$ cat src/rtl/instr_fetch.sv
// Fetch stage: owns the PC, issues word requests to instruction memory and
// buffers returned words with their PCs for decode.
module instr_fetch #(
    parameter logic [31:0] RESET_PC   = 32'h0000_0000,
    parameter int          FIFO_DEPTH = 4
) (
    input  logic        clk,
    input  logic        rst,
    input  logic        redirect_i,
    input  logic [31:0] redirect_pc_i,
    output logic        imem_req_o,
    output logic [31:0] imem_addr_o,
    input  logic        imem_gnt_i,
    input  logic        imem_rvalid_i,
    input  logic [31:0] imem_rdata_i,
    output logic        instr_valid_o,
    output logic [31:0] instr_o,
    output logic [31:0] pc_o,
    input  logic        instr_ready_i
);
    localparam int AW = $clog2(FIFO_DEPTH);
    localparam int CW = AW + 1;
    localparam int SW = AW + 3;
    localparam logic [SW-1:0] DEPTH_S = SW'(FIFO_DEPTH);
    localparam logic [31:0]   NOP     = 32'h0000_0013;

    logic [31:0]   fetch_pc;
    logic [31:0]   resp_pc;
    logic [CW-1:0] outstanding;
    logic [CW-1:0] discard;
    logic [CW-1:0] count;
    logic [AW-1:0] rd_ptr;
    logic [AW-1:0] wr_ptr;
    logic [31:0]   fifo_pc    [FIFO_DEPTH];
    logic [31:0]   fifo_instr [FIFO_DEPTH];

    logic          pop;
    logic          gnt;
    logic          drop;
    logic          push;
    logic [SW-1:0] credit;
    logic [31:0]   target;
    logic [CW-1:0] gnt_c;
    logic [CW-1:0] push_c;
    logic [CW-1:0] pop_c;
    logic [CW-1:0] drop_c;
    logic [CW-1:0] rvalid_c;

    assign instr_valid_o = (count != '0);
    assign instr_o       = instr_valid_o ? fifo_instr[rd_ptr] : NOP;
    assign pc_o          = instr_valid_o ? fifo_pc[rd_ptr] : 32'h0;
    assign imem_addr_o   = fetch_pc;
    assign target        = {redirect_pc_i[31:2], 2'b00};

    assign pop  = instr_valid_o && instr_ready_i;
    assign gnt  = imem_req_o && imem_gnt_i;
    assign drop = imem_rvalid_i && (discard != '0);
    assign push = imem_rvalid_i && (discard == '0) && !redirect_i;

    assign gnt_c    = {{(CW-1){1'b0}}, gnt};
    assign push_c   = {{(CW-1){1'b0}}, push};
    assign pop_c    = {{(CW-1){1'b0}}, pop};
    assign drop_c   = {{(CW-1){1'b0}}, drop};
    assign rvalid_c = {{(CW-1){1'b0}}, imem_rvalid_i};

    // Every in-flight or buffered word holds a credit, so a kept response
    // always lands in a free entry.
    always_comb begin
        credit = {2'b00, outstanding} + {2'b00, discard} + {2'b00, count}
               - {{(SW-1){1'b0}}, pop};
        imem_req_o = !rst && !redirect_i && (credit < DEPTH_S);
    end

    always_ff @(posedge clk) begin
        if (rst) begin
            fetch_pc    <= RESET_PC;
            resp_pc     <= RESET_PC;
            outstanding <= '0;
            discard     <= '0;
            count       <= '0;
            rd_ptr      <= '0;
            wr_ptr      <= '0;
        end else if (redirect_i) begin
            fetch_pc    <= target;
            resp_pc     <= target;
            // A response in this cycle belongs to the old path either way.
            discard     <= discard + outstanding - rvalid_c;
            outstanding <= '0;
            count       <= '0;
            rd_ptr      <= '0;
            wr_ptr      <= '0;
        end else begin
            if (gnt) fetch_pc <= fetch_pc + 32'd4;
            if (push) begin
                resp_pc <= resp_pc + 32'd4;
                wr_ptr  <= wr_ptr + 1'b1;
            end
            if (pop) rd_ptr <= rd_ptr + 1'b1;
            outstanding <= outstanding + gnt_c - push_c;
            discard     <= discard - drop_c;
            count       <= count + push_c - pop_c;
        end
    end

    always_ff @(posedge clk) begin
        if (push) begin
            fifo_pc[wr_ptr]    <= resp_pc;
            fifo_instr[wr_ptr] <= imem_rdata_i;
        end
    end
endmodule

$ cat config.mk
export PLATFORM = ihp-sg13g2
export DESIGN_NAME = instr_fetch
export DESIGN_NICKNAME = d
export VERILOG_FILES = /design/src/rtl/instr_fetch.sv
export SDC_FILE = /design/constraint.sdc
export NUM_CORES = 1
export LEC_CHECK = 0
export ABC_CLOCK_PERIOD_IN_PS = 1700
export BUFFER_PORTS_ARGS = -buffer_cell sg13g2_buf_4
export CAP_MARGIN = 10
export CORE_ASPECT_RATIO = 0.5
export CORE_MARGIN = 17
export CORE_UTILIZATION = 55
export DETAILED_ROUTE_END_ITERATION = 6
export GPL_ROUTABILITY_DRIVEN = 0
export PLACE_DENSITY = 0.79
export SYNTH_ARGS = -nofsm -noshare
export SYNTH_HDL_FRONTEND = slang
export SYNTH_SLANG_ARGS = --single-unit
$ cat constraint.sdc
create_clock -name clk -period 1.7 [get_ports clk]
set_input_delay 0.255 -clock clk [delete_from_list [all_inputs] [get_ports clk]]
set_output_delay 0.255 -clock clk [all_outputs]
set_load 0.03 [all_outputs]
== Word level (Yosys, flattened, before mapping) ==
Memories as Yosys holds them, arrays and structs flattened. A register that Yosys moved wholly into a read port is not among the register bits.
Cells that the tools add are included.

* Input port bits: 70
* Memories: 2
* Output and inout port bits: 98
* RAM bits: 256
* Word-level logic and storage cells: 54
* Register bits after elaboration: 77

* Mux-type cells: 13
* Magnitude comparators: 1
* Reductions and logical operators: 15
* Add/sub/neg operators: 14

{| class="wikitable"
|+ Memories
! memory !! depth !! width !! rd ports !! clocked after memory_dff !! wr ports !! line !! source
|-
| fifo_instr || 4 || 32 || 1 || 1 || 1 || 35 || <nowiki>logic [31:0] fifo_instr [FIFO_DEPTH];</nowiki>
|-
| fifo_pc || 4 || 32 || 1 || 1 || 1 || 34 || <nowiki>logic [31:0] fifo_pc [FIFO_DEPTH];</nowiki>
|}

{| class="wikitable"
|+ Operators with widths
! operator !! count
|-
| $mux W32 || 6
|-
| $add A32 B3 Y32 const B || 2
|-
| $sub A3 B1 Y3 || 4
|-
| $mux W2 || 4
|-
| $logic_and A1 B1 Y1 || 7
|-
| $add A3 B1 Y3 || 2
|-
| $reduce_bool A3 Y1 || 2
|-
| $add A4 B3 Y5 || 1
|-
| $lt A5 B3 Y1 const B || 1
|-
| $sub A5 B1 Y5 || 1
|-
| $add A2 B1 Y2 const B || 2
|-
| $add A3 B3 Y4 || 1
|-
| $reduce_bool A2 Y1 || 2
|-
| $add A3 B3 Y3 || 1
|-
| $logic_not A3 Y1 || 1
|-
| $mux W3 || 1
|-
| $logic_not A1 Y1 || 2
|-
| $mux W1 || 2
|-
| $reduce_or A2 Y1 || 1
|}

== Depth between registers and ports, before layout ==
Gate-level depths: netlist of the first run.

* Depth in word-level cells: 8
* Mapped depth: 12
* Gate-level depth less buffers: 9

== Least setup slack after synthesis of the first run ==
No wires, ideal clock.

* Path type: input-to-reg
* From: input port imem_rvalid_i
* To: register resp_pc[20]
* Arrival time: 1,472 ps
* Stages on the path: 10
* Buffers on the path: 3
* Slack: 100 ps
* Cells stage by stage: buf_4 > nor2b_2 > and4_1 > buf_2 > and4_1 > buf_4 > nand4_1 > nor3_1 > xnor2_1 > a21oi_1

* Word-level cells in the longest chain between the ends: 3

{| class="wikitable"
|+ RTL lines
! what !! line !! source
|-
| start, declared || 14 || <nowiki>input logic imem_rvalid_i,</nowiki>
|-
| $logic_and A1 B1 Y1 (2 in a row) || 58 || <nowiki>assign push = imem_rvalid_i && (discard == '0) && !redirect_i;</nowiki>
|-
| $reduce_bool A2 Y1 (no line) || n/a ||
|-
| end signal, assigned || 85 || <nowiki>resp_pc <= target;</nowiki>
|-
| end signal, assigned || 95 || <nowiki>resp_pc <= resp_pc + 32'd4;</nowiki>
|-
| end, declared || 28 || <nowiki>logic [31:0] resp_pc;</nowiki>
|}

No other way between the ends.
A chain may end at the register's enable or synchronous reset.

== Worst setup path after layout of the first run ==
* From: register discard[1]
* To: register fetch_pc[19], in the netlist imem_addr_o[19]

* Word-level cells in the longest chain between the ends: 7

{| class="wikitable"
|+ RTL lines
! what !! line !! source
|-
| start, declared || 30 || <nowiki>logic [CW-1:0] discard;</nowiki>
|-
| start signal, assigned || 87 || <nowiki>discard <= discard + outstanding - rvalid_c;</nowiki>
|-
| start signal, assigned || 100 || <nowiki>discard <= discard - drop_c;</nowiki>
|-
| $add A3 B3 Y4 || 69 || <nowiki>credit = {2'b00, outstanding} + {2'b00, discard} + {2'b00, count}</nowiki>
|-
| $add A4 B3 Y5 || 69 ||
|-
| $sub A5 B1 Y5 || 70 || <nowiki>- {{(SW-1){1'b0}}, pop};</nowiki>
|-
| $lt A5 B3 Y1 || 71 || <nowiki>imem_req_o = !rst && !redirect_i && (credit < DEPTH_S);</nowiki>
|-
| $logic_and A1 B1 Y1 || 71 ||
|-
| $logic_and A1 B1 Y1 || 56 || <nowiki>assign gnt = imem_req_o && imem_gnt_i;</nowiki>
|-
| $reduce_bool A2 Y1 (no line) || n/a ||
|-
| end signal, assigned || 84 || <nowiki>fetch_pc <= target;</nowiki>
|-
| end signal, assigned || 93 || <nowiki>if (gnt) fetch_pc <= fetch_pc + 32'd4;</nowiki>
|-
| end, declared || 27 || <nowiki>logic [31:0] fetch_pc;</nowiki>
|}

No other way between the ends.

==> run metrics, run 1 <==
Die X=360 um; DR vias/cell=5.94; total power draw=21.2 mW; chip height=197 um; first-pass GRT wire length=88,500 um; Leakage Power=approximately 1200 nW; Final Hold Fails=0; Critical Path Fanout Max=4; Reg2Reg Depth=8; Worst Skew=0.00916 ns; Worst-path clk slew=~0.030 ns; Fin Setup TNS=-0.0148 ns; CP peak stage delay=0.23 ns; drt pass-1 iters=5; # DRC=0; DR WL Metal3=24,800 um; Setup Crit Path Kind=flop to flop; Placement Cell Area=34,300 sq um; Cell variety after synth=36; Layout Nets=2,014; routed length on Metal4=1520 um; crit path time final=1.71 ns; vias in the first global route=12,475; XOR/XNOR Fraction of Synth Area=0.0189; post-synthesis cell area=29,200 sq um; clock sink count=323; clk buf depth=3; Design Area, Final=37,300 sq um; final WL=57,000 um; initial antenna violation count=0; failing checks=negative setup slack; P per Cell Area=approximately 570 nW/um^2; simple-gate area share of the yosys netlist=0.119; CP Launch Point=discard[1]$_SDFF_PP0_; Critical Path Sink Type=flop; CP required=between 1.5 and 2 ns; Top delay family on crit path=simple AND/OR/NAND/NOR gates; CTS buffer count=50; WP buf/inv=1; sequential area share after synthesis=0.541; status=finished, violations left; vias=11,582; CP most frequent cell=or4_1; max-fanout violation count=0; die area=70,900 sq um; slowest CP cell=or4_1; Slew @ Worst Pin=0.373 ns; Worst R2R Start=discard[1]$_SDFF_PP0_; syn_area_per_cell=21.6 sq um; boundary pin count=168; mux cell area share after synthesis=0.232; Final Hold Slack=around 0.14 ns; Detailed Place HPWL=between 40,000 and 50,000 um; Yosys warning total=1; Hold Path Class=input port to flop; crit path DAT=1.85 ns; PortBufs=161; peak supply drop=17,500 uV; Setup WS post-layout=-0.0114 ns; fin cells=1,950; P&R area growth vs syn=27.5%; Iter 0 DRT Violations=681; Max Freq=0.584 GHz; CTS Root Cell=buf_16; initial core utilization=0.566; CP startpoint kind=flop; num rows=42; # Taps=0; WHS Path Cells=2; CTS tree=built; Cells after DPL=1,874; Metal2 Wirelength=a little over 30,000 um; later-pin clock latency in the skew report=0.28 ns; hold_sp=rst; Final period util=1.01; area fraction in compound gates after synthesis=0.0447; final antenna-violating net count=0; final setup fails=2; hold buffer count at CTS=0; Top FF cell, synth=dfrbpq_1; Total GRT Usage=0.104; critical path depth=8; #FFs+latches synth=323; core area=51,700 sq um; CP cell instances=xor2_1 > xnor2_1 > or4_1 > and4_2 > buf_1 > o21ai_1 > or4_1 > a221oi_1; Max-Cap Viols=0; n_diodes=0; Max Used Layer=Metal5; Synth Instances=1,355; share of layout cells above drive strength 1=0.158; Avg WL per Cell=~29 um; pin count of the biggest net entering global routing=9; unrepaired setup endpoints after global routing=true; global route overflow=0; fin. max-slew vios=0; H-tree levels=3; largest family of logic cells by synthesized area=multiplexers; Worst slew margin=0.851
final timing paths:
path / to / slack [ns]
worst max-delay path: imem_addr_o[19]$_SDFFE_PP0P_ / -0.01
worst min-delay path: discard[1]$_SDFF_PP0_ / 0.14
worst max register to register: imem_addr_o[19]$_SDFFE_PP0P_ / -0.01
worst min register to register: fifo_pc[2][4]$_DFFE_PP_ / 0.29
power breakdown:
part,internal [mW],switching (mW)
clock network,4.95,2.35
logic,1.19,0.875
registers,11.5,0.358
total,17.6,3.58
what timing repair did:
item                                    CTS  global route
setup buffers                             3            17
pin swaps                                 4            15
cloned                                    0             0
gates resized for setup                  13            29
endpoints found under the setup margin   29           124
cells in the mapped netlist (2+ instances only):
cell type / count / share of area
nand2_1: 81 / 0.020
nand2b_1: 7 / 0.0022
and2_1: 80 / 0.025
a221oi_1: 9 / 0.0045
nor2_2: 2 / 0.00074
inv_1: 24 / 0.0045
nor2b_1: 16 / 0.0050
nor2_1: 67 / 0.017
and4_1: 10 / 0.0050
dfrbpq_1: 323 / 0.54
buf_4: 9 / 0.0045
nand3_1: 33 / 0.010
a21o_1: 2 / 0.00087
mux2_1: 243 / 0.15
nor3_1: 29 / 0.0090
a22oi_1: 10 / 0.0037
o21ai_1: 57 / 0.018
or4_1: 6 / 0.0030
buf_1: 98 / 0.024
nor4_1: 15 / 0.0056
xnor2_1: 24 / 0.012
buf_2: 26 / 0.0081
and3_1: 7 / 0.0030
buf_8: 2 / 0.0016
or3_1: 5 / 0.0022
mux4_1: 62 / 0.081
nand4_1: 19 / 0.0071
xor2_1: 14 / 0.0070
nand3b_1: 2 / 0.00087
a21oi_1: 58 / 0.018
or2_1: 10 / 0.0031
layout by cell type (no fill, tap or decap), types with 26 or more instances in the layout:
cell type	count
buf_16	58
a21oi_1	57
nand3_1	33
o21ai_1	57
tiehi	323
and2_1	80
nor3_1	26
buf_1	118
nor2_1	64
buf_2	35
dfrbpq_1	321
mux4_1	62
mux2_1	243
nand2_1	80
buf_4	182
worst reg2reg max path, stage delays in order (launching register included):
cell and delay [ns]:
dfrbpq_2 0.20, xor2_1 0.20, xnor2_1 0.18, or4_1 0.16, and4_2 0.22, buf_1 0.12
o21ai_1 0.12, or4_1 0.23, a221oi_1 0.15
cells by family after synthesis:
| logic type | after synthesis |
|---|---|
| AOI/OAI and AO/OA | 136 |
| xor gates and xnor gates | 38 |
| buffers and inverters | 160 |
| DFF | 323 |
| muxes | 305 |
| other | 2 |
| and+or+nand+nor | 391 |
sequential cells by signal, summed over array words and instances (netlist names), named ones only:
| register | count |
|---|---|
| count | 3 |
| resp_pc | 30 |
| fifo_instr | 128 |
| discard | 3 |
| outstanding | 3 |
| rd_ptr | 2 |
| wr_ptr | 2 |
| fifo_pc | 120 |
| imem_addr_o | 30 |
final cells by class:
class / instances / area [sq um]
Inverter: 25 / 142
Clock buffer: 58 / 2630
Fill cell: 2100 / 14400
Tie cell: 327 / 2370
Timing Repair Buffer: 347 / 4100
Multi-Input combinational cell: 870 / 12200
Sequential cell: 323 / 15800
through the flow:
step | utilization | setup WS, ns
4_1_cts | 0.717 | 0.00377
3_5_place_dp | 0.665 | -0.0202
3_3_place_gp | 0.665 | 0.0214
6_report | 0.721 | -0.0114
2_1_floorplan | - | 0.0996
5_1_grt | 0.721 | -0.0828
per-layer routing:
metal	global-route usage	up-vias
Metal5	0	-
Metal4	0.00133	12
Metal3	0.167	277
Metal2	0.257	5313
Metal1	-	5980
Power figures use the tool's default switching activity.
==> run 2: changes to the inputs <==
MAX_ROUTING_LAYER = Metal4   (was not set)
==> run 2 against run 1 <==
  * Non-clock buffer count is 1 higher
  * Combinational power hardly changed
  * The flow still finishes with violations (negative setup slack)
  * Global-route usage is 4.0 points higher
==> run metrics, run 2 (synthesis results as in run 1) <==
Max-Cap Viols=0 (unchanged); first-pass GRT wire length=88,700 um (+0.26%); fill count=2,100 (unchanged); GRT Metal3 Usage=0.166 (-0.000329); unrepaired setup endpoints after global routing=true; Sw Share=0.169 (-0.000203); Avg WL per Cell=29.2 um (-0.16%); CTS tree=built; commonest non-fill, non-tap cell in the layout=tiehi; share of layout cells above drive strength 1=0.159 (+0.000944); Final Hold Fails=0 (unchanged); final antenna-violating net count=0 (unchanged); most frequent cells in the layout=tiehi, dfrbpq_1, mux2_1; Setup Crit Path Kind=flop to flop; vias in the first global route=12,535 (+0.48%); GR peak layer=Metal2; peak supply drop=17,600 uV (+0.65%); P&R area growth vs syn=27.6% (about the same); boundary pin count=168 (unchanged); WHS Path Cells=2 (unchanged); Total GRT Usage=0.144 (+0.0403); n_diodes=0 (unchanged); Metal2 GRT Util=0.258 (+0.000909); status=finished, violations left; CTS Root Cell=buf_16; Reg2Reg Depth=8 (unchanged); chip height=197 um (unchanged); DR WL Metal3=24,800 um (about the same); drt pass-1 iters=5 (unchanged); pin count of the biggest net entering global routing=9 (unchanged); later-pin clock latency in the skew report=0.28 ns (about the same); max FFs per register=128 (unchanged); Slew @ Worst Pin=0.368 ns (-0.00500 ns); CP required=1.84 ns (about the same); Hold Path Class=input port to flop; Metal2 Wirelength=30,500 um (-0.28%); Design Area, Final=37,300 sq um (about the same); Worst slew margin=0.853 (+0.00199); max-fanout violation count=0 (unchanged); internal cell power=17.6 mW (about the same); # DRC=0 (unchanged); Iter 0 DRT Violations=671 (-1.5%); initial core utilization=0.566 (unchanged); H-tree levels=3 (unchanged); Critical Path Sink Type=flop; Placement Cell Area=34,300 sq um (unchanged); Fin Setup TNS=-0.0324 ns (-0.0176 ns); Worst R2R Setup Slack=-0.02 ns (about the same); final setup fails=3 (+1); Detailed Place HPWL=43,000 um (unchanged); Setup WS post-layout=-0.0184 ns (-0.00695 ns); total power draw=21.2 mW (about the same); Max Freq=0.582 GHz (-0.40%); Biggest register=fifo_instr; global route overflow=0 (unchanged); global-route Metal4 utilization=0.00133 (unchanged); failing checks=negative setup slack; fin. max-slew vios=0 (unchanged); crit path time final=1.72 ns (+0.00695 ns); # Taps=0 (unchanged); CP startpoint kind=flop; core area=51,700 sq um (unchanged); Clock power frac=0.344 (about the same); clk buf depth=3 (unchanged); P per Cell Area=569 nW/um^2 (about the same); Worst Skew=0.00977 ns (+0.000607 ns); Psw=3.58 mW (-0.14%); crit path DAT=1.86 ns (about the same); Logic pwr share=0.097 (about the same); PortBufs=161 (unchanged); vias=11,551 (-0.27%); final WL=56,900 um (-0.11%); die area=70,900 sq um (unchanged); Layout Nets=2,015 (+0.050%); routed length on Metal4=1580 um (+4.0%); clock sink count=323 (unchanged); Die X=360 um (unchanged); Reg power frac=0.558 (about the same); DR vias/cell=5.92 (-0.32%); top flop regs=fifo_instr (128), fifo_pc (120); Leakage Power=1200 nW (-0.11%); Critical Path Fanout Max=4 (unchanged); Final period util=1.01 (+0.00409); Layout Utilization=0.722 (about the same); CTS buffer count=50 (unchanged); initial antenna violation count=0 (unchanged); Final Hold Slack=0.142 ns (+0.000116 ns); Worst-path clk slew=0.03 ns (about the same); num rows=42 (unchanged)
## run 2: cell types whose count changed in the layout (fill, tap and decap cells not counted), sizes merged
cell,delta
buf,+1
## run 2: area by class of cell
| type | count | area, sq um | area share |
|---|---|---|---|
| multi-input cells | 870 | 12200 | 0.328 |
| repair buffers | 348 | 4110 | 0.110 |
| tie cells | 327 | 2370 | 0.0636 |
| flip-flops and latches | 323 | 15800 | 0.424 |
| inverters | 25 | 142 | 0.00379 |
| clock buffers | 58 | 2630 | 0.0705 |
## run 2: timing repair
item / CTS / global route
hold buffers: 0 / 0
pin swaps: 4 / 17
gates resized for setup: 13 / 31
setup buffers: 3 / 17
endpoints found under the setup margin: 29 / 124
## run 2: critical path: stages, from the launching register on
cell and delay [ns]:
dfrbpq_2 0.20, xor2_1 0.20, xnor2_1 0.18, or4_1 0.16, and4_2 0.21, buf_1 0.12
o21ai_1 0.13, or4_1 0.23, a221oi_1 0.15
## run 2: stage by stage
step	worst slack, ns	cells
after global placement	0.0214	1874
after global routing	-0.0811	1951
after detailed placement	-0.0202	1874
final	-0.0184	1951
after CTS	0.00377	1934
after floorplan	0.0996	1680
## run 2: per-layer routing
metal   part of all wire  up-vias
Metal1                 -     5983
Metal4             0.028        0
Metal5                 0        -
Metal3              0.44      263
Metal2              0.54     5305
## run 2: worst paths after layout
check,startpoint,to
worst max-delay path,discard[1]$_SDFF_PP0_,imem_addr_o[19]$_SDFFE_PP0P_
worst min-delay path,rst,discard[1]$_SDFF_PP0_
worst max register to register,discard[1]$_SDFF_PP0_,imem_addr_o[19]$_SDFFE_PP0P_
worst min register to register,fifo_pc[2][30]$_DFFE_PP_,fifo_pc[2][30]$_DFFE_PP_
## run 2: power groups by stage
| stage | registers [mW] | clock network [mW] | logic [mW] |
|---|---|---|---|
| global route | 11.9 | 7.64 | 2.22 |
| finish | 11.8 | 7.30 | 2.06 |
| floorplan | 11.8 | 0 | 1.47 |
| detailed placement | 11.9 | 0 | 1.97 |
| CTS | 11.8 | 7.36 | 2.01 |
| global placement | 11.9 | 0 | 1.93 |
==> run 3: changes to the inputs <==
CORE_MARGIN = 20   (was 17)
==> run 3 against run 2 <==
  * The run still ends with negative setup slack unresolved
  * Non-clock buffer count up 13
  * Count of clock-buffer cells in the layout unchanged
  * Critical path depth up 2
  * Register-to-register slack about the same
  * Cell area up 0.23%
  * Sequential share of layout area down 0.079 points
  * Sequential power about the same
  * Global-route usage down 0.71 points
  * Clock power about the same
  * Critical path type unchanged
  * Largest cell class unchanged
==> run metrics, run 3 (synthesis results as in run 1) <==
status=finished, violations left; failing checks=negative setup slack; final setup fails=2 (-1); Final Hold Fails=0 (unchanged); n_diodes=0 (unchanged); Worst R2R Start=outstanding[1]$_SDFF_PP0_; Worst slew margin=0.881 (+0.0274); slowest CP cell=and4_2; Final Hold Slack=0.153 ns (+0.0115 ns); CP cell instances=xor2_1 > buf_1 > a21oi_1 > o21ai_1 > and4_2 > buf_4 > o21ai_1 > buf_1 > or4_1 > a221oi_1; # Taps=0 (unchanged); clk buf depth=3 (unchanged); P per Cell Area=569 nW/um^2 (about the same); Slew @ Worst Pin=0.299 ns (-0.0686 ns); Worst-path clk slew=0.03 ns (about the same); Setup Crit Path Kind=flop to flop; CTS tree=built; top flop regs=fifo_instr (128), fifo_pc (120); Avg WL per Cell=29.4 um (+0.95%); pin count of the biggest net entering global routing=9 (unchanged); boundary pin count=168 (unchanged); Setup WS pre-CTS=-0.0633 ns (-0.0430 ns); Max Freq=0.584 GHz (+0.31%); Final period util=1.01 (-0.00315); total power draw=21.3 mW (+0.30%); Layout Nets=2,028 (+0.65%); share of layout cells above drive strength 1=0.160 (+0.00149); drt pass-1 iters=5 (unchanged); most frequent cells in the layout=tiehi, dfrbpq_1, mux2_1; unrepaired setup endpoints after global routing=true; initial antenna violation count=0 (unchanged); H-tree levels=3 (unchanged); later-pin clock latency in the skew report=0.28 ns (about the same); Layout Utilization=0.724 (+0.00169); Die X=366 um (+1.7%); initial core utilization=0.566 (unchanged); chip height=203 um (+3.0%); crit path time final=1.71 ns (-0.00535 ns); routed length on Metal4=1790 um (+13%); Design Area, Final=37,400 sq um (+0.23%); DR vias/cell=5.93 (+0.23%); Cells after DPL=1,867 (-0.37%); Detailed Place HPWL=43,900 um (+2.3%); num rows=42 (unchanged); DR WL Metal3=24,100 um (-3.1%); max-fanout violation count=0 (unchanged); Metal2 Wirelength=32,000 um (+4.9%); PortBufs=161 (unchanged); Worst R2R Setup Slack=-0.01 ns (about the same); vias in the first global route=12,284 (-2.0%); Total GRT Usage=0.137 (-0.00711); final WL=57,800 um (+1.6%); vias=11,655 (+0.90%); die area=74,300 sq um (+4.8%); CTS buffer count=50 (unchanged); r2r endpoint=imem_addr_o[19]$_SDFFE_PP0P_; CP Launch Point=outstanding[1]$_SDFF_PP0_; Biggest register=fifo_instr; crit path DAT=1.85 ns (about the same); Placement Cell Area=34,200 sq um (-0.26%); # DRC=0 (unchanged); Max-Cap Viols=0 (unchanged); CTS Root Cell=buf_16; clock sink count=323 (unchanged); commonest non-fill, non-tap cell in the layout=tiehi; Critical Path Sink=imem_addr_o[19]$_SDFFE_PP0P_; Fin Setup TNS=-0.0195 ns (+0.0129 ns); core area=51,700 sq um (unchanged); CP required=1.84 ns (about the same); fin cells=1,964 (+0.67%); P&R area growth vs syn=27.9%; Hold Path Class=input port to flop; final antenna-violating net count=0 (unchanged); Critical Path Fanout Max=5 (+1); Setup WS post-layout=-0.0130 ns (+0.00535 ns); peak supply drop=9330 uV (-47%); fin. max-slew vios=0 (unchanged); CP startpoint kind=flop; Leakage Power=1200 nW (-0.18%); Worst Skew=0.00949 ns (-0.000275 ns); Reg2Reg Depth=10 (+2); global route overflow=0 (unchanged); first-pass GRT wire length=88,600 um (about the same); CP peak stage delay=0.26 ns (+0.03 ns); Iter 0 DRT Violations=608 (-9.4%); max FFs per register=128 (unchanged); Critical Path Sink Type=flop
## run 3: what timing repair did
action / in CTS / in global routing
endpoints found under the hold margin: 0 / 0
pin swaps: 6 / 22
setup buffers: 9 / 33
hold buffers: 0 / 0
gates resized for setup: 17 / 30
cloned: 0 / 0
endpoints found under the setup margin: 35 / 192
## run 3: worst min-delay path by stage
stage	startpoint	end	slack [ns]	cells past startpoint
after floorplan	fifo_pc[2][18]$_DFFE_PP_	fifo_pc[2][18]$_DFFE_PP_	0.26	2
after global placement	fifo_pc[2][30]$_DFFE_PP_	fifo_pc[2][30]$_DFFE_PP_	0.27	2
after global routing	redirect_pc_i[17]	imem_addr_o[17]$_SDFFE_PP0P_	0.13	3
after CTS	redirect_pc_i[17]	imem_addr_o[17]$_SDFFE_PP0P_	0.11	3
final	redirect_pc_i[17]	imem_addr_o[17]$_SDFFE_PP0P_	0.15	3
after detailed placement	fifo_pc[3][4]$_DFFE_PP_	fifo_pc[3][4]$_DFFE_PP_	0.28	2
## run 3: power breakdown
| part | switching, mW | internal, mW |
|---|---|---|
| registers | 0.375 | 11.5 |
| logic | 0.898 | 1.22 |
| clock network | 2.34 | 4.95 |
| total | 3.61 | 17.7 |
## run 3: layout make-up
type / count / area [sq um]
clock buffers: 58 / 2630
fillers: 2078 / 14300
inverters: 25 / 142
multi-input cells: 870 / 12200
flip-flops and latches: 323 / 15800
tie cells: 327 / 2370
repair buffers: 361 / 4190
## run 3: layer usage
layer | vias up | part of all wire | global-route usage
Metal5 | - | 0 | -
Metal4 | 0 | 0.031 | 0.00193
Metal3 | 318 | 0.42 | 0.154
Metal2 | 5332 | 0.55 | 0.250
Metal1 | 6005 | - | -
## run 3: worst max-delay path: cells and delay by family (launching register included)
| kind | cells | cell delay [ns] |
|---|---|---|
| flops | 1 | 0.20 |
| buf+inv | 3 | 0.33 |
| simple gates | 2 | 0.46 |
| xor+xnor | 1 | 0.20 |
| compound gates | 4 | 0.38 |
